The PDK used here is IHP SG13G2 with a modified .lib file: the timing, capacitance and power values were changed, while the .lef, .gds and wire RC files are unchanged. All results below are for the modified .lib, and differ from what the original PDK gives.

`config.mk`:
```
export PLATFORM = ihp-sg13g2
export DESIGN_NAME = and_chain_sched
export DESIGN_NICKNAME = d
export VERILOG_FILES = /design/src/rtl/and_chain_sched.sv
export SDC_FILE = /design/constraint.sdc
export NUM_CORES = 1
export LEC_CHECK = 0
export BUFFER_PORTS_ARGS = -buffer_cell sg13g2_buf_2
export CAP_MARGIN = 20
export CORE_MARGIN = 18
export CORE_UTILIZATION = 35
export CTS_CLUSTER_DIAMETER = 100
export CTS_CLUSTER_SIZE = 5
export DETAILED_ROUTE_END_ITERATION = 6
export HOLD_SLACK_MARGIN = 0.06
export LIB_FILES = /design/modified/sg13g2_stdcell_typ_1p20V_25C.lib
export PLACE_DENSITY = 0.61
export SLEW_MARGIN = 0
export SYNTH_ARGS = -nofsm -noshare
export SYNTH_HDL_FRONTEND = slang
export SYNTH_SLANG_ARGS = --single-unit
```
`constraint.sdc`:
```
create_clock -name clk -period 2.7 [get_ports clk]
set_input_delay 0.135 -clock clk [delete_from_list [all_inputs] [get_ports clk]]
set_output_delay 0.135 -clock clk [all_outputs]
set_load 0.01 [all_outputs]
```
`src/rtl/and_chain_sched.sv`:
```
`default_nettype none
// ============================================================================
//  Module      : and_chain_sched
//  Description : Round-robin scheduler that hands a shared AND-chain resource
//                to one of NLANES requesting lanes for a bounded burst of
//                beats, with early release and a one-cycle gap between grants.
//  Revision    : 1.0 - initial release
// ============================================================================
module and_chain_sched #(
  parameter int NLANES = 5,
  parameter int LEN_W  = 4
) (
  input  logic              clk,
  input  logic              rst_n,
  input  logic [NLANES-1:0] req,
  input  logic [NLANES-1:0] rel,
  input  logic [LEN_W-1:0]  burst_len,
  output logic [NLANES-1:0] gnt,
  output logic [2:0]        lane_id,
  output logic [LEN_W-1:0]  beat_cnt,
  output logic              last,
  output logic              busy
);

  typedef enum logic [1:0] {
    S_IDLE = 2'd0,
    S_RUN  = 2'd1,
    S_GAP  = 2'd2
  } state_t;

  localparam logic [NLANES-1:0] c_ONE_HOT0  = {{(NLANES-1){1'b0}}, 1'b1};
  localparam logic [2:0]        c_LAST_LANE = 3'(NLANES - 1);

  // Registered state and outputs
  state_t              r_state;
  logic [2:0]          r_ptr;
  logic [LEN_W-1:0]    r_len_q;
  logic [NLANES-1:0]   r_gnt;
  logic [2:0]          r_lane_id;
  logic [LEN_W-1:0]    r_beat_cnt;
  logic                r_last;
  logic                r_busy;

  // Next-state values
  state_t              w_state_nxt;
  logic [2:0]          w_ptr_nxt;
  logic [LEN_W-1:0]    w_len_nxt;
  logic [NLANES-1:0]   w_gnt_nxt;
  logic [2:0]          w_lane_nxt;
  logic [LEN_W-1:0]    w_beat_nxt;
  logic                w_last_nxt;
  logic                w_busy_nxt;

  // Arbitration results
  logic                w_found;
  logic [2:0]          w_win;
  logic [3:0]          w_idx;

  // Granted lane's own request / release bits (gnt is one-hot)
  logic                w_hold_req;
  logic                w_rel_hit;
  logic [LEN_W-1:0]    w_beat_inc;
  logic [2:0]          w_ptr_after;

  assign w_hold_req  = |(req & r_gnt);
  assign w_rel_hit   = |(rel & r_gnt);
  assign w_beat_inc  = r_beat_cnt + LEN_W'(1);
  assign w_ptr_after = (r_lane_id == c_LAST_LANE) ? 3'd0 : (r_lane_id + 3'd1);

  // Round-robin search upward from ptr, wrapping NLANES-1 -> 0
  always_comb begin
    w_found = 1'b0;
    w_win   = 3'd0;
    w_idx   = 4'd0;
    for (int k = 0; k < NLANES; k++) begin
      w_idx = {1'b0, r_ptr} + 4'(k);
      if (w_idx >= 4'(NLANES)) begin
        w_idx = w_idx - 4'(NLANES);
      end
      if (!w_found && req[w_idx[2:0]]) begin
        w_found = 1'b1;
        w_win   = w_idx[2:0];
      end
    end
  end

  // Next-state and next-output decode
  always_comb begin
    w_state_nxt = r_state;
    w_ptr_nxt   = r_ptr;
    w_len_nxt   = r_len_q;
    w_gnt_nxt   = r_gnt;
    w_lane_nxt  = r_lane_id;
    w_beat_nxt  = r_beat_cnt;
    w_last_nxt  = r_last;
    w_busy_nxt  = r_busy;

    case (r_state)
      S_IDLE, S_GAP: begin
        if (w_found) begin
          // Start a new grant; burst length is captured once here
          w_state_nxt = S_RUN;
          w_len_nxt   = burst_len;
          w_gnt_nxt   = c_ONE_HOT0 << w_win;
          w_lane_nxt  = w_win;
          w_beat_nxt  = '0;
          w_last_nxt  = (burst_len == '0);
          w_busy_nxt  = 1'b1;
        end else begin
          w_state_nxt = S_IDLE;
          w_gnt_nxt   = '0;
          w_lane_nxt  = 3'd0;
          w_beat_nxt  = '0;
          w_last_nxt  = 1'b0;
          w_busy_nxt  = 1'b0;
        end
      end

      S_RUN: begin
        if (r_last || w_rel_hit || !w_hold_req) begin
          // Grant ends: the lane after the released one gets first look
          w_state_nxt = S_GAP;
          w_ptr_nxt   = w_ptr_after;
          w_gnt_nxt   = '0;
          w_lane_nxt  = 3'd0;
          w_beat_nxt  = '0;
          w_last_nxt  = 1'b0;
          w_busy_nxt  = 1'b0;
        end else begin
          // beat_cnt never passes len_q, so it cannot wrap
          w_beat_nxt  = w_beat_inc;
          w_last_nxt  = (w_beat_inc == r_len_q);
        end
      end

      default: begin
        w_state_nxt = S_IDLE;
        w_gnt_nxt   = '0;
        w_lane_nxt  = 3'd0;
        w_beat_nxt  = '0;
        w_last_nxt  = 1'b0;
        w_busy_nxt  = 1'b0;
      end
    endcase
  end

  // State and output registers with asynchronous clear
  always_ff @(posedge clk or negedge rst_n) begin
    if (!rst_n) begin
      r_state    <= S_IDLE;
      r_ptr      <= 3'd0;
      r_len_q    <= '0;
      r_gnt      <= '0;
      r_lane_id  <= 3'd0;
      r_beat_cnt <= '0;
      r_last     <= 1'b0;
      r_busy     <= 1'b0;
    end else begin
      r_state    <= w_state_nxt;
      r_ptr      <= w_ptr_nxt;
      r_len_q    <= w_len_nxt;
      r_gnt      <= w_gnt_nxt;
      r_lane_id  <= w_lane_nxt;
      r_beat_cnt <= w_beat_nxt;
      r_last     <= w_last_nxt;
      r_busy     <= w_busy_nxt;
    end
  end

  assign gnt      = r_gnt;
  assign lane_id  = r_lane_id;
  assign beat_cnt = r_beat_cnt;
  assign last     = r_last;
  assign busy     = r_busy;

endmodule
`default_nettype wire

```
`ihp-sg13g2_excerpts/config.mk`:
```
# Excerpt of ihp-sg13g2/config.mk
# The design's config.mk overrides what is set with ?=.
export DONT_USE_CELLS += \
sg13g2_lgcp_1 \
sg13g2_sighold \
sg13g2_slgcp_1 \
sg13g2_dfrbp_2
export IO_PLACER_V ?= Metal2
export IO_PLACER_H ?= Metal3
export CORE_MARGIN ?= 17.5
export PLACE_DENSITY ?= 0.65
export MIN_ROUTING_LAYER    ?= Metal2
export MAX_ROUTING_LAYER    ?= Metal5
```
`ihp-sg13g2_excerpts/tech.lef`:
```
# Excerpt of ihp-sg13g2/lef/sg13g2_tech.lef
LAYER Metal1
  TYPE ROUTING ;
  DIRECTION HORIZONTAL ;
  PITCH 0.42 ;
  WIDTH 0.16 ;
END Metal1
LAYER Metal2
  TYPE ROUTING ;
  DIRECTION VERTICAL ;
  PITCH 0.48 ;
  WIDTH 0.20 ;
END Metal2
LAYER Metal3
  TYPE ROUTING ;
  DIRECTION HORIZONTAL ;
  PITCH 0.42 ;
  WIDTH 0.20 ;
END Metal3
LAYER Metal4
  TYPE ROUTING ;
  DIRECTION VERTICAL ;
  PITCH 0.48 ;
  WIDTH 0.20 ;
END Metal4
LAYER Metal5
  TYPE ROUTING ;
  DIRECTION HORIZONTAL ;
  PITCH 0.42 ;
  WIDTH 0.20 ;
END Metal5
# Excerpt of ihp-sg13g2/lef/sg13g2_stdcell.lef
SITE CoreSite
  CLASS CORE ;
  SIZE 0.48 BY 3.78 ;
END CoreSite
```
`ihp-sg13g2_excerpts/setRC.tcl`:
```
# Excerpt of ihp-sg13g2/setRC.tcl
# Resistance in kohm and capacitance in pF, per um of wire. Final timing uses extracted values instead.
set_layer_rc -layer Metal2 -resistance 2.53519E-03 -capacitance 1.69121E-04
set_layer_rc -layer Metal3 -resistance 1.54329E-03 -capacitance 1.82832E-04
set_layer_rc -layer Metal4 -resistance 6.31424E-04 -capacitance 1.66454E-04
set_layer_rc -layer Metal5 -resistance 6.84051E-04 -capacitance 8.57431E-05
set_wire_rc -signal -resistance 2.07259E-03 -capacitance 1.73072E-04
set_wire_rc -clock -resistance 2.48603E-03 -capacitance 1.44812E-04
```
`ihp-sg13g2_excerpts/modified/cells.lib`:
```
/* modified .lib (not the original values) */
/* An excerpt, not the whole library; the values are the modified ones that the flow read. It holds,
   for a selection of cell families, the type with the most total area after synthesis (run 1). It
   also covers part of the worst setup path after synthesis (run 1). Some of that path's arcs have
   their delay table, with only the index points near the path's slews and loads. Where several
   tables fit an arc's edges, the slowest sets its delay; tables that set no delay on this path are
   left out. Further tables are examples, with their first few index points only. Other cells,
   attributes and tables are omitted. */
/* /design/modified/sg13g2_stdcell_typ_1p20V_25C.lib (modified) */
library (sg13g2_stdcell_typ_1p20V_25C) {
  delay_model : table_lookup;
  capacitive_load_unit (1,pf);
  leakage_power_unit : "1pW";
  time_unit : "1ns";
  voltage_unit : "1V";
  nom_voltage : 1.2;
  power_lut_template (POWER_7x7ds1) {
    variable_1 : input_transition_time;
    variable_2 : total_output_net_capacitance;
  }
  lu_table_template (TIMING_DELAY_7x7ds1) {
    variable_1 : input_net_transition;
    variable_2 : total_output_net_capacitance;
  }
  power_lut_template (passive_POWER_7x1ds1) {
    variable_1 : input_transition_time;
  }
  cell (sg13g2_a21o_1) {
    area : 12.7008;
    pin (X) {
      direction : "output";
      function : "((A1*A2)+B1)";
      timing () {
        related_pin : "B1";
        timing_sense : positive_unate;
        timing_type : combinational;
        when : "(A1 * !A2)";
        cell_fall (TIMING_DELAY_7x7ds1) {
          index_1 ("0.0186, 0.0966, 0.174");
          index_2 ("0.001, 0.0234");
          values ( \
            "0.113577, 0.194989", \
            "0.154413, 0.236294", \
            "0.184159, 0.267954" \
          );
        }
      }
    }
    pin (A1) {
      direction : "input";
      capacitance : 0.00296216;
      rise_capacitance : 0.00295388;
      fall_capacitance : 0.00297046;
    }
    pin (A2) {
      direction : "input";
      capacitance : 0.00306;
      rise_capacitance : 0.00310802;
      fall_capacitance : 0.00301198;
    }
    pin (B1) {
      direction : "input";
      capacitance : 0.00286848;
      rise_capacitance : 0.0029386;
      fall_capacitance : 0.00279837;
    }
  }
  cell (sg13g2_a21oi_1) {
    area : 9.072;
    cell_leakage_power : 239.257;
    pin (Y) {
      direction : "output";
      function : "!((A1*A2)+B1)";
      internal_power () {
        related_pin : "B1";
        rise_power (POWER_7x7ds1) {
          index_1 ("0.0186, 0.0966, 0.174");
          index_2 ("0.001, 0.0234");
          values ( \
            "0.00218273, 0.00261823", \
            "0.00212488, 0.00237601", \
            "0.00227476, 0.0023015" \
          );
        }
      }
    }
    pin (A1) {
      direction : "input";
      capacitance : 0.00328517;
      rise_capacitance : 0.00325465;
      fall_capacitance : 0.00331569;
    }
    pin (A2) {
      direction : "input";
      capacitance : 0.00332394;
      rise_capacitance : 0.00337444;
      fall_capacitance : 0.00327344;
    }
    pin (B1) {
      direction : "input";
      capacitance : 0.00313734;
      rise_capacitance : 0.00321419;
      fall_capacitance : 0.00306049;
    }
  }
  cell (sg13g2_and2_1) {
    area : 9.072;
    cell_leakage_power : 210.543;
    pin (X) {
      direction : "output";
      function : "(A*B)";
      timing () {
        related_pin : "A";
        timing_sense : positive_unate;
        timing_type : combinational;
        cell_rise (TIMING_DELAY_7x7ds1) {
          index_1 ("0.0186, 0.0966");
          index_2 ("0.001, 0.0234, 0.039");
          values ( \
            "0.079557, 0.162098, 0.214542", \
            "0.118185, 0.201894, 0.254246" \
          );
        }
      }
    }
    pin (A) {
      direction : "input";
      capacitance : 0.00205947;
      rise_capacitance : 0.00206094;
      fall_capacitance : 0.002058;
    }
    pin (B) {
      direction : "input";
      capacitance : 0.00205426;
      rise_capacitance : 0.0020975;
      fall_capacitance : 0.00201102;
    }
  }
  cell (sg13g2_buf_8) {
    area : 23.5872;
    cell_leakage_power : 1295.33;
    pin (X) {
      direction : "output";
      function : "A";
      timing () {
        related_pin : "A";
        timing_sense : positive_unate;
        timing_type : combinational;
        cell_rise (TIMING_DELAY_7x7ds1) {
          index_1 ("0.0966, 0.174, 0.3294");
          index_2 ("0.001, 0.1872, 0.312");
          values ( \
            "0.135834, 0.243158, 0.306549", \
            "0.1715, 0.281671, 0.344926", \
            "0.223074, 0.339716, 0.402459" \
          );
        }
      }
    }
    pin (A) {
      direction : "input";
      capacitance : 0.00865144;
      rise_capacitance : 0.00879594;
      fall_capacitance : 0.00850695;
    }
  }
  cell (sg13g2_dfrbpq_1) {
    area : 48.9888;
    cell_leakage_power : 1066.98;
    pin (Q) {
      direction : "output";
      function : "IQ";
      timing () {
        related_pin : "CLK";
        timing_sense : non_unate;
        timing_type : rising_edge;
        cell_rise (TIMING_DELAY_7x7ds1) {
          index_1 ("0.0186, 0.0966");
          index_2 ("0.001, 0.0234");
          values ( \
            "0.259478, 0.367783", \
            "0.321846, 0.431105" \
          );
        }
      }
    }
    pin (CLK) {
      direction : "input";
      capacitance : 0.00210496;
      rise_capacitance : 0.00225671;
      fall_capacitance : 0.00192791;
      internal_power () {
        rise_power (passive_POWER_7x1ds1) {
          index_1 ("0.0186, 0.0966, 0.174");
          values ( \
            "0.0119305, 0.0115133, 0.0115419" \
          );
        }
      }
    }
    pin (D) {
      direction : "input";
      capacitance : 0.00107891;
      rise_capacitance : 0.00107124;
      fall_capacitance : 0.00108659;
    }
    pin (RESET_B) {
      direction : "input";
      capacitance : 0.00386586;
      rise_capacitance : 0.00387341;
      fall_capacitance : 0.00385957;
    }
    ff (IQ,IQN) {
      clear : "RESET_B'";
      clocked_on : "CLK";
      next_state : "D";
    }
  }
  cell (sg13g2_inv_1) {
    area : 5.4432;
    cell_leakage_power : 73.0837;
    pin (Y) {
      direction : "output";
      function : "!(A)";
      timing () {
        related_pin : "A";
        timing_sense : negative_unate;
        timing_type : combinational;
        cell_rise (TIMING_DELAY_7x7ds1) {
          index_1 ("0.0186, 0.0966, 0.174");
          index_2 ("0.001, 0.0234");
          values ( \
            "0.0240607, 0.0993294", \
            "0.0466051, 0.149033", \
            "0.0578674, 0.188405" \
          );
        }
      }
    }
    pin (A) {
      direction : "input";
      capacitance : 0.00289612;
      rise_capacitance : 0.00294839;
      fall_capacitance : 0.00284387;
    }
  }
  cell (sg13g2_mux2_1) {
    area : 18.144;
    cell_leakage_power : 325.167;
    pin (X) {
      direction : "output";
      function : "(!S*A0)+(S*A1)";
      timing () {
        related_pin : "A0";
        timing_sense : positive_unate;
        timing_type : combinational;
        cell_rise (TIMING_DELAY_7x7ds1) {
          index_1 ("0.0186, 0.0966");
          index_2 ("0.001, 0.0234, 0.039");
          values ( \
            "0.0909821, 0.172309, 0.223429", \
            "0.13188, 0.213591, 0.264821" \
          );
        }
      }
      internal_power () {
        related_pin : "S";
        rise_power (POWER_7x7ds1) {
          index_1 ("0.0186, 0.0966");
          index_2 ("0.001, 0.0234");
          values ( \
            "0.00689835, 0.0071876", \
            "0.00682893, 0.00710351" \
          );
        }
      }
    }
    pin (A0) {
      direction : "input";
      capacitance : 0.00305861;
      rise_capacitance : 0.00310531;
      fall_capacitance : 0.00301189;
    }
    pin (A1) {
      direction : "input";
      capacitance : 0.00317307;
      rise_capacitance : 0.00321959;
      fall_capacitance : 0.00312655;
    }
    pin (S) {
      direction : "input";
      capacitance : 0.00555534;
      rise_capacitance : 0.00560625;
      fall_capacitance : 0.00550443;
    }
  }
  cell (sg13g2_nand2_1) {
    area : 7.2576;
    cell_leakage_power : 151.117;
    pin (Y) {
      direction : "output";
      function : "!(A*B)";
      timing () {
        related_pin : "A";
        timing_sense : negative_unate;
        timing_type : combinational;
        cell_rise (TIMING_DELAY_7x7ds1) {
          index_1 ("0.0186, 0.0966");
          index_2 ("0.001, 0.0234");
          values ( \
            "0.0261257, 0.0998893", \
            "0.0502614, 0.14894" \
          );
        }
      }
    }
    pin (A) {
      direction : "input";
      capacitance : 0.00219331;
      rise_capacitance : 0.00222501;
      fall_capacitance : 0.00216161;
    }
    pin (B) {
      direction : "input";
      capacitance : 0.00226337;
      rise_capacitance : 0.00235298;
      fall_capacitance : 0.00217375;
    }
  }
  cell (sg13g2_nor2_2) {
    area : 10.8864;
    pin (Y) {
      direction : "output";
      function : "!(A+B)";
      timing () {
        related_pin : "B";
        timing_sense : negative_unate;
        timing_type : combinational;
        cell_fall (TIMING_DELAY_7x7ds1) {
          index_1 ("0.0966, 0.174");
          index_2 ("0.001, 0.0234");
          values ( \
            "0.0672219, 0.151467", \
            "0.0845323, 0.196383" \
          );
        }
      }
    }
    pin (A) {
      direction : "input";
      capacitance : 0.00481676;
      rise_capacitance : 0.00477881;
      fall_capacitance : 0.0048547;
    }
    pin (B) {
      direction : "input";
      capacitance : 0.00465159;
      rise_capacitance : 0.00477343;
      fall_capacitance : 0.00452973;
    }
  }
  cell (sg13g2_nor2b_1) {
    area : 9.072;
    cell_leakage_power : 220.136;
    pin (Y) {
      direction : "output";
      function : "!(A+!B_N)";
    }
    pin (A) {
      direction : "input";
      capacitance : 0.00242649;
      rise_capacitance : 0.00248783;
      fall_capacitance : 0.00236515;
    }
    pin (B_N) {
      direction : "input";
      capacitance : 0.00188072;
      rise_capacitance : 0.00190579;
      fall_capacitance : 0.00185566;
    }
  }
  cell (sg13g2_nor2b_2) {
    area : 12.7008;
    pin (Y) {
      direction : "output";
      function : "!(A+!B_N)";
      timing () {
        related_pin : "B_N";
        timing_sense : positive_unate;
        timing_type : combinational;
        cell_rise (TIMING_DELAY_7x7ds1) {
          index_1 ("0.0186, 0.0966");
          index_2 ("0.001, 0.0468");
          values ( \
            "0.13669, 0.372329", \
            "0.202856, 0.438701" \
          );
        }
      }
    }
    pin (A) {
      direction : "input";
      capacitance : 0.00470747;
      rise_capacitance : 0.00483722;
      fall_capacitance : 0.00457772;
    }
    pin (B_N) {
      direction : "input";
      capacitance : 0.00222479;
      rise_capacitance : 0.00226177;
      fall_capacitance : 0.00218781;
    }
  }
  cell (sg13g2_o21ai_1) {
    area : 9.072;
    cell_leakage_power : 268.477;
    pin (Y) {
      direction : "output";
      function : "!((A1+A2)*B1)";
      timing () {
        related_pin : "A1";
        timing_sense : negative_unate;
        timing_type : combinational;
        cell_rise (TIMING_DELAY_7x7ds1) {
          index_1 ("0.0186, 0.0966");
          index_2 ("0.001, 0.0234");
          values ( \
            "0.082215, 0.275061", \
            "0.117278, 0.314919" \
          );
        }
      }
    }
    pin (A1) {
      direction : "input";
      capacitance : 0.00364127;
      rise_capacitance : 0.00374131;
      fall_capacitance : 0.00354123;
    }
    pin (A2) {
      direction : "input";
      capacitance : 0.00360785;
      rise_capacitance : 0.00380974;
      fall_capacitance : 0.00340595;
    }
    pin (B1) {
      direction : "input";
      capacitance : 0.0034664;
      rise_capacitance : 0.00356359;
      fall_capacitance : 0.00336921;
    }
  }
  cell (sg13g2_or2_1) {
    area : 9.072;
    cell_leakage_power : 121.789;
    pin (X) {
      direction : "output";
      function : "(A+B)";
      timing () {
        related_pin : "A";
        timing_sense : positive_unate;
        timing_type : combinational;
        cell_rise (TIMING_DELAY_7x7ds1) {
          index_1 ("0.0186, 0.0966, 0.174");
          index_2 ("0.001, 0.0234, 0.039");
          values ( \
            "0.071022, 0.15415, 0.208875", \
            "0.117848, 0.201635, 0.256428", \
            "0.148046, 0.232929, 0.287669" \
          );
        }
      }
    }
    pin (A) {
      direction : "input";
      capacitance : 0.00214781;
      rise_capacitance : 0.00213959;
      fall_capacitance : 0.00215603;
    }
    pin (B) {
      direction : "input";
      capacitance : 0.00199849;
      rise_capacitance : 0.0020436;
      fall_capacitance : 0.00195338;
    }
  }
  cell (sg13g2_xnor2_1) {
    area : 14.5152;
    cell_leakage_power : 292.15;
    pin (Y) {
      direction : "output";
      function : "!(A^B)";
      timing () {
        related_pin : "A";
        timing_sense : non_unate;
        timing_type : combinational;
        cell_rise (TIMING_DELAY_7x7ds1) {
          index_1 ("0.0186, 0.0966");
          index_2 ("0.001, 0.0234");
          values ( \
            "0.0794183, 0.272166", \
            "0.119629, 0.319131" \
          );
        }
      }
    }
    pin (A) {
      direction : "input";
      capacitance : 0.00590288;
      rise_capacitance : 0.00593773;
      fall_capacitance : 0.00586803;
    }
    pin (B) {
      direction : "input";
      capacitance : 0.00534273;
      rise_capacitance : 0.00536509;
      fall_capacitance : 0.00532036;
    }
  }
}
```
# results with the modified .lib
== Word level (Yosys, flattened, before mapping) ==
Index checks and enable logic that the tools add are counted.

* Shift-type cells: 1
* Equality and inequality tests: 5
* $add $sub $neg: 11
* Bitwise operators: 2
* Magnitude comparators: 10
* Reductions and logical operators: 18
* Muxes and demuxes: 43

{| class="wikitable"
|+ Operators with widths
! cell !! count
|-
| 2-to-1 mux 3 bit || 13
|-
| < comparator 3 x 4 -> 1 bit (second input constant) || 5
|-
| >= comparator 4 x 3 -> 1 bit (second input constant) || 4
|-
| binary-select mux 1 bit (select 3 bit) || 5
|-
| 2-to-1 mux 1 bit || 15
|-
| subtractor 3 bit (second input constant) || 5
|-
| bitwise AND 5 bit || 2
|-
| 2-to-1 mux 5 bit || 2
|-
| one-hot mux 5 bit (2 select lines) || 1
|-
| OR reduction 5 bit || 2
|-
| adder 3 x 2 -> 4 bit (second input constant) || 2
|-
| 2-to-1 mux 4 bit || 2
|-
| one-hot mux 3 bit (2 select lines) || 1
|-
| zero test 1 bit || 5
|-
| left shift 1 x 3 -> 5 bit (first input constant) || 1
|-
| adder 3 x 1 -> 4 bit (second input constant) || 1
|-
| adder 3 x 3 -> 4 bit (second input constant) || 1
|-
| adder 4 x 1 -> 4 bit (second input constant) || 1
|-
| == test 4 bit || 1
|-
| logical AND 1 bit || 4
|-
| zero test 4 bit || 1
|-
| one-hot mux 1 bit (2 select lines) || 2
|-
| one-hot mux 2 bit (2 select lines) || 1
|-
| AND reduction 2 bit || 2
|-
| other kinds (10) || 11
|}

* Register bits after elaboration: 23
* Input port bits: 16
* Output and inout port bits: 14
* Word-level logic and storage cells: 98

== Longest topological paths before layout ==
Gate-level depths: netlist (run 1).

* Depth after elaboration: 20
* Mapped depth: 10
* Mapped depth without buffers: 8

== Worst setup path before layout (run 1) ==
OpenSTA, ideal clock, no wires.

* Path kind: register to register
* Start: register r_ptr[0]
* End: register r_gnt[3], in the netlist gnt[3]
* Library setup time: 0.201 ns
* Cell stages (with the launch flop): 10
* Period minus slack after synthesis: 2.089 ns
* Data required time: 2.499 ns
* Buffers on the path: 1
* Path slack: 0.611 ns
* Arrival: 1.887 ns
* Cell sequence: dfrbpq_1 -> buf_8 -> nor2b_2 -> a22oi_1 -> a22oi_1 -> nor2_2 -> a21o_1 -> a221oi_1 -> nor3_1 -> a21o_1

* Cells in the longest elaborated chain, start to end: 20
* Elaborated cells on any way between the ends: 50
* Those cells by class: add/sub (9); order compare (5); shift (1); mux (27); reduce/logical (8)

{| class="wikitable"
|+ RTL lines
! what !! line !! text
|-
| start: declaration || 36 || <nowiki>logic [2:0] r_ptr;</nowiki>
|-
| start signal: assignment || 160 || <nowiki>r_ptr <= w_ptr_nxt;</nowiki>
|-
| branches (longest 18 deep; another with adder 3 x 1 -> 4 bit) || n/a ||
|-
| 2-to-1 mux 5 bit * || 100 || <nowiki>if (w_found) begin</nowiki>
|-
| one-hot mux 5 bit (2 select lines) * || 98 || <nowiki>case (r_state)</nowiki>
|-
| end signal: assignment || 162 || <nowiki>r_gnt <= w_gnt_nxt;</nowiki>
|-
| end: declaration || 38 || <nowiki>logic [NLANES-1:0] r_gnt;</nowiki>
|}

Every way passes the cells marked *. The select of a mux whose other input is x is not followed.
A chain may end at the register's enable or synchronous reset.

== Worst setup path after layout (run 1) ==
* Start: register r_ptr[2]
* End: register r_gnt[1], in the netlist gnt[1]

Same word-level chain as after synthesis.

== Use of the excerpt's cells after synthesis (run 1) ==
{| class="wikitable"
|+ Cells by type
! library cell !! count !! total area (µm²)
|-
| dfrbpq_1 || 21 || 1,028.8
|-
| a21oi_1 || 20 || 181.4
|-
| a21o_1 || 14 || 177.8
|-
| mux2_1 || 8 || 145.2
|-
| nor2b_1 || 15 || 136.1
|-
| o21ai_1 || 11 || 99.8
|-
| nand2_1 || 12 || 87.1
|-
| and2_1 || 8 || 72.6
|-
| xnor2_1 || 5 || 72.6
|-
| buf_8 || 3 || 70.8
|-
| nor2b_2 || 3 || 38.1
|-
| or2_1 || 4 || 36.3
|-
| inv_1 || 6 || 32.7
|-
| nor2_2 || 3 || 32.7
|-
| other types (17) || 80 || 846.9
|-
| all cells || 213 || 3,058.7
|}

== Slew, load and delay along the worst setup path after synthesis (run 1) ==
OpenSTA, ideal clock, no wires.

* Path kind: register to register
* Launch clock arrival: 0.0000 ns

{| class="wikitable"
|+ Arc by arc
! library cell !! pins !! edges !! input transition (ns) !! load (pF) !! arc delay (ns)
|-
| dfrbpq_1 || CLK -> Q || rise -> rise || 0.0000 || 0.0138 || 0.3061
|-
| buf_8 || A -> X || rise -> rise || 0.1097 || 0.0346 || 0.1613
|-
| nor2b_2 || B_N -> Y || rise -> rise || 0.0500 || 0.0160 || 0.2406
|-
| a22oi_1 || B1 -> Y || rise -> fall || 0.1543 || 0.0066 || 0.1332
|-
| a22oi_1 || B1 -> Y || fall -> rise || 0.0995 || 0.0096 || 0.1778
|-
| nor2_2 || B -> Y || rise -> fall || 0.1598 || 0.0120 || 0.1339
|-
| a21o_1 || A1 -> X || fall -> fall || 0.0918 || 0.0033 || 0.1594
|-
| a221oi_1 || A1 -> Y || fall -> rise || 0.0375 || 0.0126 || 0.2741
|-
| nor3_1 || C -> Y || rise -> fall || 0.2826 || 0.0028 || 0.1394
|-
| a21o_1 || B1 -> X || fall -> fall || 0.1142 || 0.0011 || 0.1615
|}

* Arrival: 1.8873 ns
* Data required time: 2.4987 ns
* Path slack: 0.6114 ns

# results with the modified .lib
==> flow_summary_export.csv, run 1 <==
group,metric,value,unit
status,status,"finished, final reports clean",
global_routing,grt_pass1_vias,1768,
placed_design,portBuffers,29,
synth,synth_xor_area_share,4.271,%
clock_tree,numCtsBuffers,5,
sta,min_period,2.492,ns
clock_tree,htreeDepth,2,
worst_setup_path,critPathArrivalTime,2.59,ns
floorplan,fp.dieH,129.5,um
route,vias,1648,
route,post-route-drc-count,0,
layout,area_delta_synth_final,13.23,%
floorplan,die_area,16770,sq um
route,first_pass_iters,4,
route,avgRoutedWirePerCell,23.56,um
synth,yosysWarnings,1,
route,wl,6195,um
sta,fin_worst_skew,0.006322,ns
power,cellPowerDensity,492.2,nW/um^2
global_routing,grt_pass1_wl,10430,um
floorplan,taps,0,
sta,setup_viol,0,
sta,hold_viol,0,
synth,synth_cells,213,
sta,drv_slew,0,
clock_tree,cts_root_buffer,"buf_4",
worst_setup_path,cp-start-kind,"flip-flop",
worst_setup_path,crit_required,2.80,ns
clock_tree,cts_buffer_depth,2,
placed_design,gp_congestion,0.5195,
synth,synth.distinct_cells,31,
synth,syn_area,3059,sq um
worst_setup_path,endpoint_kind,"flip-flop",
floorplan,rows,24,
worst_setup_path,crit_type,"reg -> reg",
clock_tree,clock_latency,0.29,ns
layout,num_antenna_cells,0,
clock_tree,cts_tree,"built",
sta,worst_pin_slew,0.4930,ns
placed_design,place_hpwl,5022,um
clock_tree,clock-sinks,21,
floorplan,initial_utilization,36.21,%
sta,timing.slew.headroom,80.34,%
floorplan,die_w,129.5,um
worst_setup_path,crit_fanout,8,
synth,synth_nets,229,
global_routing,grt_max_degree,9,
synth,syn_area_per_cell,14.36,sq um
sta,fmax,401.3,MHz
synth,synth_compound_area_share,21.28,%
route,drtIter0Drc,160,
worst_setup_path,reg2reg_to,"gnt[1]",
synth,synth_comb_area_leader,"simple AND/OR/NAND/NOR gates",
sta,fanout_violations,0,
clock_tree,cts.hold.buffers_added,0,
power,leakage,0.4787,uW
synth,seq_area_frac_synth,33.63,%
route,via_per_inst,6.266,
sta,tns,0,ns
floorplan,pin_count,30,
sta,rsz0062_at_grt,"false",
synth,ys_seq_elements,21,
synth,muxShareOfSynthArea,7.237,%
worst_setup_path,r2r_start,"r_ptr[2]",
route,ant_nets,0,
worst_setup_path,r2r_cells,9,
layout,layout.nets,278,
layout,drive_above_1_share,19.39,%
run,drv_cap,0,
layout,fill_cells,557,
global_routing,grt-ovfl-total,0,
global_routing,antenna_found_initial,0,
sta,timing.final.ws_setup,0.2080,ns
worst_setup_path,critical_path.startpoint,"r_ptr[2]",
clock_tree,path_clk_slew,0.06,ns
worst_setup_path,r2r_setup_slack,0.21,ns
synth,synthSimpleGateAreaFrac,26.87,%
sta,fin_crit_sh,92.30,%
global_routing,grt_use_total,5.543,%
min_path,min_path_type,"in -> async",
power,ir_drop,3354,uV
worst_setup_path,endpoint,"gnt[1]",
floorplan,core-area,8448,sq um
sta,whs,0.1157,ns
placed_design,dp_slack,0.1715,ns
[critical path, stage by stage, from the launching register on]
cell and delay [ns]:
dfrbpq_1 0.45, buf_4 0.28, buf_1 0.15, mux4_1 0.20, a21o_1 0.19, a21o_1 0.17, nor3_2 0.22, a221oi_1 0.25
nor2_1 0.21, a21o_1 0.19
[Yosys cell counts]
| library cell | number | share of area [%] |
|---|---|---|
| nor3_1 | 6 | 1.8 |
| buf_1 | 5 | 1.2 |
| xnor2_1 | 5 | 2.4 |
| mux2_1 | 8 | 4.7 |
| nand4_1 | 3 | 1.1 |
| nor3_2 | 1 | 0.53 |
| a22oi_1 | 11 | 3.9 |
| a21oi_2 | 1 | 0.47 |
| buf_4 | 2 | 0.95 |
| nor4_1 | 2 | 0.71 |
| inv_1 | 6 | 1.1 |
| nand3b_1 | 1 | 0.42 |
| xor2_1 | 4 | 1.9 |
| or2_1 | 4 | 1.2 |
| mux4_1 | 2 | 2.5 |
| a221oi_1 | 4 | 1.9 |
| nor2_1 | 18 | 4.3 |
| nand3_1 | 8 | 2.4 |
| a21o_1 | 14 | 5.8 |
| buf_2 | 4 | 1.2 |
| nor2_2 | 3 | 1.1 |
| or4_1 | 1 | 0.47 |
| and2_1 | 8 | 2.4 |
| nor2b_2 | 3 | 1.2 |
| buf_8 | 3 | 2.3 |
| nand2_1 | 12 | 2.8 |
| nand2b_1 | 7 | 2.1 |
| o21ai_1 | 11 | 3.3 |
| nor2b_1 | 15 | 4.4 |
| a21oi_1 | 20 | 5.9 |
| dfrbpq_1 | 21 | 34 |
[layout make-up]
class	count	area (sq um)	share of cell area, %
repair buffers	56	475.4	13.72
multi-input cells	172	1829	52.80
inverters	6	32.66	0.9429
flip-flops and latches	21	1032	29.81
clock buffers	8	94.35	2.724
[flip-flops by register name, summed over array words and instances, names as in the netlist]
name	flops
gnt	5
beat_cnt	4
r_len_q	4
r_ptr	3
lane_id	2
busy	1
last	1
r_state	1
[cells by family (layout without fill, tap and decap cells)]
| family | after synthesis | in the layout |
|---|---|---|
| xor+xnor | 9 | 9 |
| compound gates | 61 | 61 |
| simple gates | 92 | 92 |
| buf+inv | 20 | 70 |
| flops | 21 | 21 |
| mux | 10 | 10 |
[metrics by stage]
stage | cell area [sq um] | instances | util, % | total power [uW]
floorplan | 3059 | 213 | - | 1366
CTS | 3433 | 261 | 40.64 | 1681
global placement | 3339 | 253 | 39.52 | 1568
global route | 3464 | 263 | 41.00 | 1853
finish | 3464 | 263 | 41.00 | 1705
detailed placement | 3339 | 253 | 39.52 | 1562
[what timing repair did]
item,4_1_cts,5_1_grt
endpoints found under the setup margin,0,6
resized for setup,0,5
setup buffers,0,2
[cells in the final DEF (no fill, tap or decap), drive strengths merged, types with 3 or more instances in the layout]
master and count:
nand2b 7, nand4 3, inv 6, nor3 7
nand2 12, a21o 14, nor2 21, a221oi 4
nor2b 18, nand3 8, dfrbpq 21, xor2 4
a21oi 21, or2 4, mux2 8, and2 8
xnor2 5, o21ai 11, a22oi 11, buf 64
[power by group]
part / switching (uW) / internal [uW] / total (uW)
registers: 90.9 / 625 / 716
logic: 481 / 392 / 874
clock network: 59.5 / 55.2 / 115
[routing by layer]
metal   GRT usage (%)  wire length [um]  vias to the layer above
Metal1              -                 -                      867
Metal4              0               115                        0
Metal5              0                 0                        -
Metal2          13.69              3213                      755
Metal3          9.023              2866                       26
[worst min path at each step]
stage | to | start | slack, ns
detailed placement | r_len_q[3] | burst_len[3] | 0.41
CTS | r_len_q[0] | burst_len[0] | 0.10
global route | beat_cnt[2] | rst_n | 0.1
finish | beat_cnt[0] | rst_n | 0.12
global placement | beat_cnt[2] | rst_n | 0.42
floorplan | beat_cnt[0] | rst_n | 0.30
Power figures use the tool's default switching activity.
==> inputs of run 2 (changes only) <==
Settings changed: CTS_BUF_LIST set to sg13g2_buf_4 sg13g2_buf_8, CTS_CLUSTER_SIZE 5 to 7.
# results with the modified .lib
==> run 2 against run 1 <==
Against the previous run: cell count stayed put; wire length stayed put; worst hold slack worse by 0.0012 ns; largest power group unchanged; critical path type unchanged; highest routed layer unchanged; sequential share of layout area hardly changed; clock-buffer cell count is 3 lower; via count is 0.18% higher.
==> flow_summary_export.csv, run 2 (same netlist as run 1, synthesis figures left out) <==
group,metric,value,unit
status,status,"finished, final reports clean",
route,first_pass_iters,4,
clock_tree,cts_root_buffer,"buf_4",
layout,drive_above_1_share,19.39,%
placed_design,place_hpwl,5022,um
worst_setup_path,slowest_delay,0.45,ns
worst_setup_path,endpoint_kind,"flip-flop",
sta,drv_slew,0,
clock_tree,numCtsBuffers,5,
run,drv_cap,0,
worst_setup_path,crit_type,"reg -> reg",
layout,post-route-cell-area,3458,sq um
worst_setup_path,critPathArrivalTime,2.59,ns
worst_setup_path,cp-start-kind,"flip-flop",
global_routing,grt_pass1_vias,1768,
route,via_per_inst,6.278,
sta,setup_viol,0,
placed_design,placed_area,3339,sq um
worst_setup_path,crit_fanout,8,
layout,largest_register_ffs,5,
floorplan,initial_utilization,36.21,%
clock_tree,clock-sinks,21,
power,cellPowerDensity,491.8,nW/um^2
placed_design,gp_congestion,0.5195,
global_routing,grt_pass1_wl,10430,um
power,power.total,1701,uW
global_routing,antenna_found_initial,0,
worst_setup_path,path_cells,"buf_4 > buf_1 > mux4_1 > a21o_1 > a21o_1 > nor3_2 > a221oi_1 > nor2_1 > a21o_1",
worst_setup_path,cpMostUsedCell,"a21o_1",
layout,final_cell_mix,"buf_2 (34), buf_1 (21), a21oi_1 (20), dfrbpq_1 (19), nor2_1 (18)",
sta,rsz0062_at_grt,"false",
floorplan,taps,0,
sta,fmax,401.1,MHz
sta,hold_viol,0,
route,drtIter0Drc,160,
sta,worst_pin_slew,0.4930,ns
layout,num_antenna_cells,0,
floorplan,die_w,129.5,um
clock_tree,cts_tree,"built",
clock_tree,cts_buffer_depth,2,
global_routing,grt_use_total,5.543,%
clock_tree,htreeDepth,2,
route,post-route-drc-count,0,
floorplan,pin_count,30,
route,avgRoutedWirePerCell,23.56,um
floorplan,core-area,8448,sq um
route,wl,6195,um
layout,area_delta_synth_final,13.05,%
sta,tns,0,ns
floorplan,rows,24,
min_path,min_path_type,"in -> reg",
global_routing,grt_max_degree,9,
clock_tree,path_clk_slew,0.06,ns
global_routing,grt-ovfl-total,0,
layout,fill_cells,558,
floorplan,die_area,16770,sq um
sta,min_period,2.493,ns
floorplan,fp.dieH,129.5,um
power,ir_drop,3354,uV
worst_setup_path,slowest_stage,"dfrbpq_1",
sta,fin_crit_sh,92.34,%
layout,layout_commonest_cell,"buf_2",
sta,fanout_violations,0,
placed_design,portBuffers,29,
sta,whs,0.1146,ns
route,ant_nets,0,
layout,layout.nets,278,
sta,timing.slew.headroom,80.34,%
route,vias,1651,
power,leakage,0.4789,uW
sta,fin_worst_skew,0.006395,ns
clock_tree,clock_latency,0.29,ns
worst_setup_path,crit_required,2.80,ns
[run 2: cell count changes in the layout (fill, tap and decap cells not counted), sizes merged]
cell  before  now
buf       64   61
inv        6    9
[run 2: timing repair]
action / in CTS / in global routing
hold buffers: 0 / 0
gates resized for setup: 0 / 5
setup buffers: 0 / 2
endpoints found under the setup margin: 0 / 6
[run 2: power by group]
part | switching [uW] | internal (uW)
registers | 90.9 | 625
logic | 481 | 392
clock network | 60.5 | 50.1
total | 633 | 1070
[run 2: metal layers]
layer   global-route usage (%)  wire [um]
Metal5                       0          0
Metal2                   13.69       3213
Metal4                       0        115
Metal3                   9.023       2866
[run 2: per-stage QoR]
step	setup slack, ns	util, %	std cells
2_1_floorplan	0.6113	-	213
3_3_place_gp	0.1375	39.52	253
3_5_place_dp	0.1715	39.52	253
4_1_cts	0.1121	40.57	261
5_1_grt	0.009499	40.94	263
6_report	0.2067	40.94	263
[run 2: worst paths after layout]
path	from	to	slack, ns	depth (start not counted)
max in group asynchronous	rst_n	r_ptr[2]	1.87	3
min in group asynchronous	rst_n	beat_cnt[0]	0.12	1
setup reg to reg	r_ptr[2]	gnt[1]	0.21	9
hold reg to reg	gnt[0]	gnt[0]	0.52	2
hold / removal	burst_len[0]	r_len_q[0]	0.11	2
setup / recovery	r_ptr[2]	gnt[1]	0.21	9
[run 2: layout make-up]
class	instances	area [sq um]	area share, %
clock buffers	5	72.58	2.099
multi-input cells	172	1829	52.89
clock inverters	3	16.33	0.4722
flip-flops and latches	21	1032	29.85
repair buffers	56	475.4	13.75
inverters	6	32.66	0.9444
[run 2: critical path, delay by kind of cell, from the launching register on]
kind / cells / cell delay [ns]
compound gates: 4 / 0.80
flops: 1 / 0.45
buf+inv: 2 / 0.43
simple gates: 2 / 0.43
mux: 1 / 0.20
==> inputs of run 3 (changes only) <==
==> constraint.sdc (replaced) <==
create_clock -name clk -period 2.7 [get_ports clk]
set_input_delay 0 -clock clk [delete_from_list [all_inputs] [get_ports clk]]
set_output_delay 0 -clock clk [all_outputs]
set_load 0.01 [all_outputs]
# results with the modified .lib
==> run 3 against run 2 <==
Against the previous run: clock skew rose by 0.0024 ns; flip-flop and latch count did not move; via count up 1.9%; clock-buffer cell count unchanged; non-clock buffer count increased by 3; die area unchanged; combinational power barely moved; maximum frequency up 0.73%; first-iteration DRC count decreased by 32%; sequential share of layout area fell by 0.40 points; critical endpoint is now gnt[3]; highest routed layer unchanged.
==> flow_summary_export.csv, run 3 (same netlist as run 1, synthesis figures left out) <==
group,metric,value,unit
sta,fmax,404.0,MHz
min_path,min_path_type,"in -> async",
layout,num_antenna_cells,0,
route,vias,1683,
sta,setup_viol,0,
layout,area_delta_synth_final,14.59,%
global_routing,grt_busiest_layer,"Metal2",
layout,final_cell_mix,"buf_2 (32), buf_1 (23), a21oi_1 (20), dfrbpq_1 (19), nor2_1 (17)",
worst_setup_path,cp-start-kind,"flip-flop",
placed_design,gp_congestion,0.5109,
layout,drive_above_1_share,18.05,%
worst_setup_path,r2r_setup_slack,0.22,ns
global_routing,grt_util_metal2,13.72,%
sta,timing.slew.headroom,77.79,%
sta,worst_pin_slew,0.5569,ns
floorplan,rows,24,
layout,layout_commonest_cell,"buf_2",
route,drtIter0Drc,109,
layout,multi_input_area,1829,sq um
sta,fin_crit_sh,91.68,%
floorplan,fp.dieH,129.5,um
status,status,"finished, final reports clean",
placed_design,portBuffers,29,
worst_setup_path,endpoint_kind,"flip-flop",
clock_tree,clock-sinks,21,
sta,tns,0,ns
floorplan,die_area,16770,sq um
route,via_per_inst,6.327,
layout,layout.nets,281,
clock_tree,cts_root_buffer,"buf_4",
sta,whs,0.08518,ns
sta,min_period,2.475,ns
layout,largest_register_ffs,5,
clock_tree,cts_buffer_depth,2,
route,post-route-drc-count,0,
clock_tree,clock_latency,0.28,ns
worst_setup_path,crit_required,2.79,ns
worst_setup_path,r2r_cells,10,
global_routing,antenna_found_initial,0,
worst_setup_path,crit_type,"reg -> reg",
clock_tree,htreeDepth,2,
power,ir_drop,2702,uV
run,drv_cap,0,
floorplan,taps,0,
layout,fill_cells,545,
global_routing,grtUsagemetal4,0.08611,%
route,avgRoutedWirePerCell,24.02,um
power,cellPowerDensity,486.9,nW/um^2
floorplan,initial_utilization,36.21,%
floorplan,core-area,8448,sq um
global_routing,grt_use_total,5.599,%
route,ant_nets,0,
route,first_pass_iters,4,
floorplan,die_w,129.5,um
sta,hold_viol,0,
global_routing,grt_max_degree,9,
global_routing,grt_pass1_vias,1735,
sta,fin_worst_skew,0.008773,ns
route,wl,6389,um
clock_tree,numCtsBuffers,5,
worst_setup_path,r2r_start,"r_ptr[1]",
clock_tree,path_clk_slew,0.06,ns
global_routing,grt_pass1_wl,10610,um
worst_setup_path,reg2reg_to,"gnt[3]",
worst_setup_path,crit_fanout,8,
worst_setup_path,critPathArrivalTime,2.56,ns
floorplan,pin_count,30,
sta,fanout_violations,0,
placed_design,place_hpwl,5050,um
sta,drv_slew,0,
global_routing,grt-ovfl-total,0,
sta,rsz0062_at_grt,"false",
clock_tree,cts_tree,"built",
global_routing,metal3_usage,9.133,%
power,leakage,0.4781,uW
layout,regArea,1032,sq um
-- run 3: changes by cell type in the layout (fill, tap and decap cells not counted), sizes merged --
cell	before	now
buf	61	60
dlygate4sd3	0	4
-- run 3: how the worst max path moves through the flow --
stage	start	to	slack [ns]	cells past startpoint
2_1_floorplan	r_ptr[0]	gnt[3]	0.61	9
3_3_place_gp	r_ptr[1]	gnt[1]	0.05	9
3_5_place_dp	r_ptr[1]	gnt[1]	0.14	9
4_1_cts	r_ptr[1]	gnt[1]	0.10	9
5_1_grt	r_ptr[1]	gnt[3]	0.02	10
6_report	r_ptr[1]	gnt[3]	0.22	10
-- run 3: critical path, cell delays in order (launching register included) --
cell and delay (ns):
dfrbpq_2 0.41, buf_1 0.23, nor2b_1 0.24, a21oi_1 0.15, a21oi_1 0.31, nor2_1 0.18
nor2_1 0.16, a221oi_1 0.14, buf_2 0.18, nor3_1 0.16, a21o_1 0.14
-- run 3: layout make-up --
cell class                      count  share of cell area [%]
Timing Repair Buffer               59                   14.91
Sequential cell                    21                   29.45
Inverter                            6                  0.9317
Clock buffer                        5                   2.070
Clock inverter                      3                  0.4658
Multi-Input combinational cell    172                   52.17
-- run 3: where the power goes --
part / switching [uW] / internal [uW]
registers: 94.6 / 625
logic: 486 / 390
clock network: 61.4 / 50.1
total: 642 / 1060
-- run 3: repair_timing --
action,CTS,global route
setup endpoints to repair,0,6
endpoints found under the hold margin,5,0
setup buffers,0,2
gates resized for setup,0,4
hold buffers,4,0
-- run 3: metal layers --
layer | part of all wire (%) | up-vias | wire [um]
Metal4 | 3.1 | 0 | 199
Metal5 | 0 | - | 0
Metal1 | - | 873 | -
Metal2 | 51 | 767 | 3270
Metal3 | 46 | 43 | 2919
-- run 3: through the flow --
step | instance area (sq um) | power [uW] | utilization [%] | cells | setup WS, ns
after global routing | 3505 | 1844 | 41.49 | 266 | 0.02202
after detailed placement | 3326 | 1567 | 39.37 | 252 | 0.1410
final | 3505 | 1707 | 41.49 | 266 | 0.2247
after global placement | 3326 | 1569 | 39.37 | 252 | 0.04631
after floorplan | 3059 | 1366 | - | 213 | 0.6113
after CTS | 3480 | 1680 | 41.19 | 264 | 0.1016
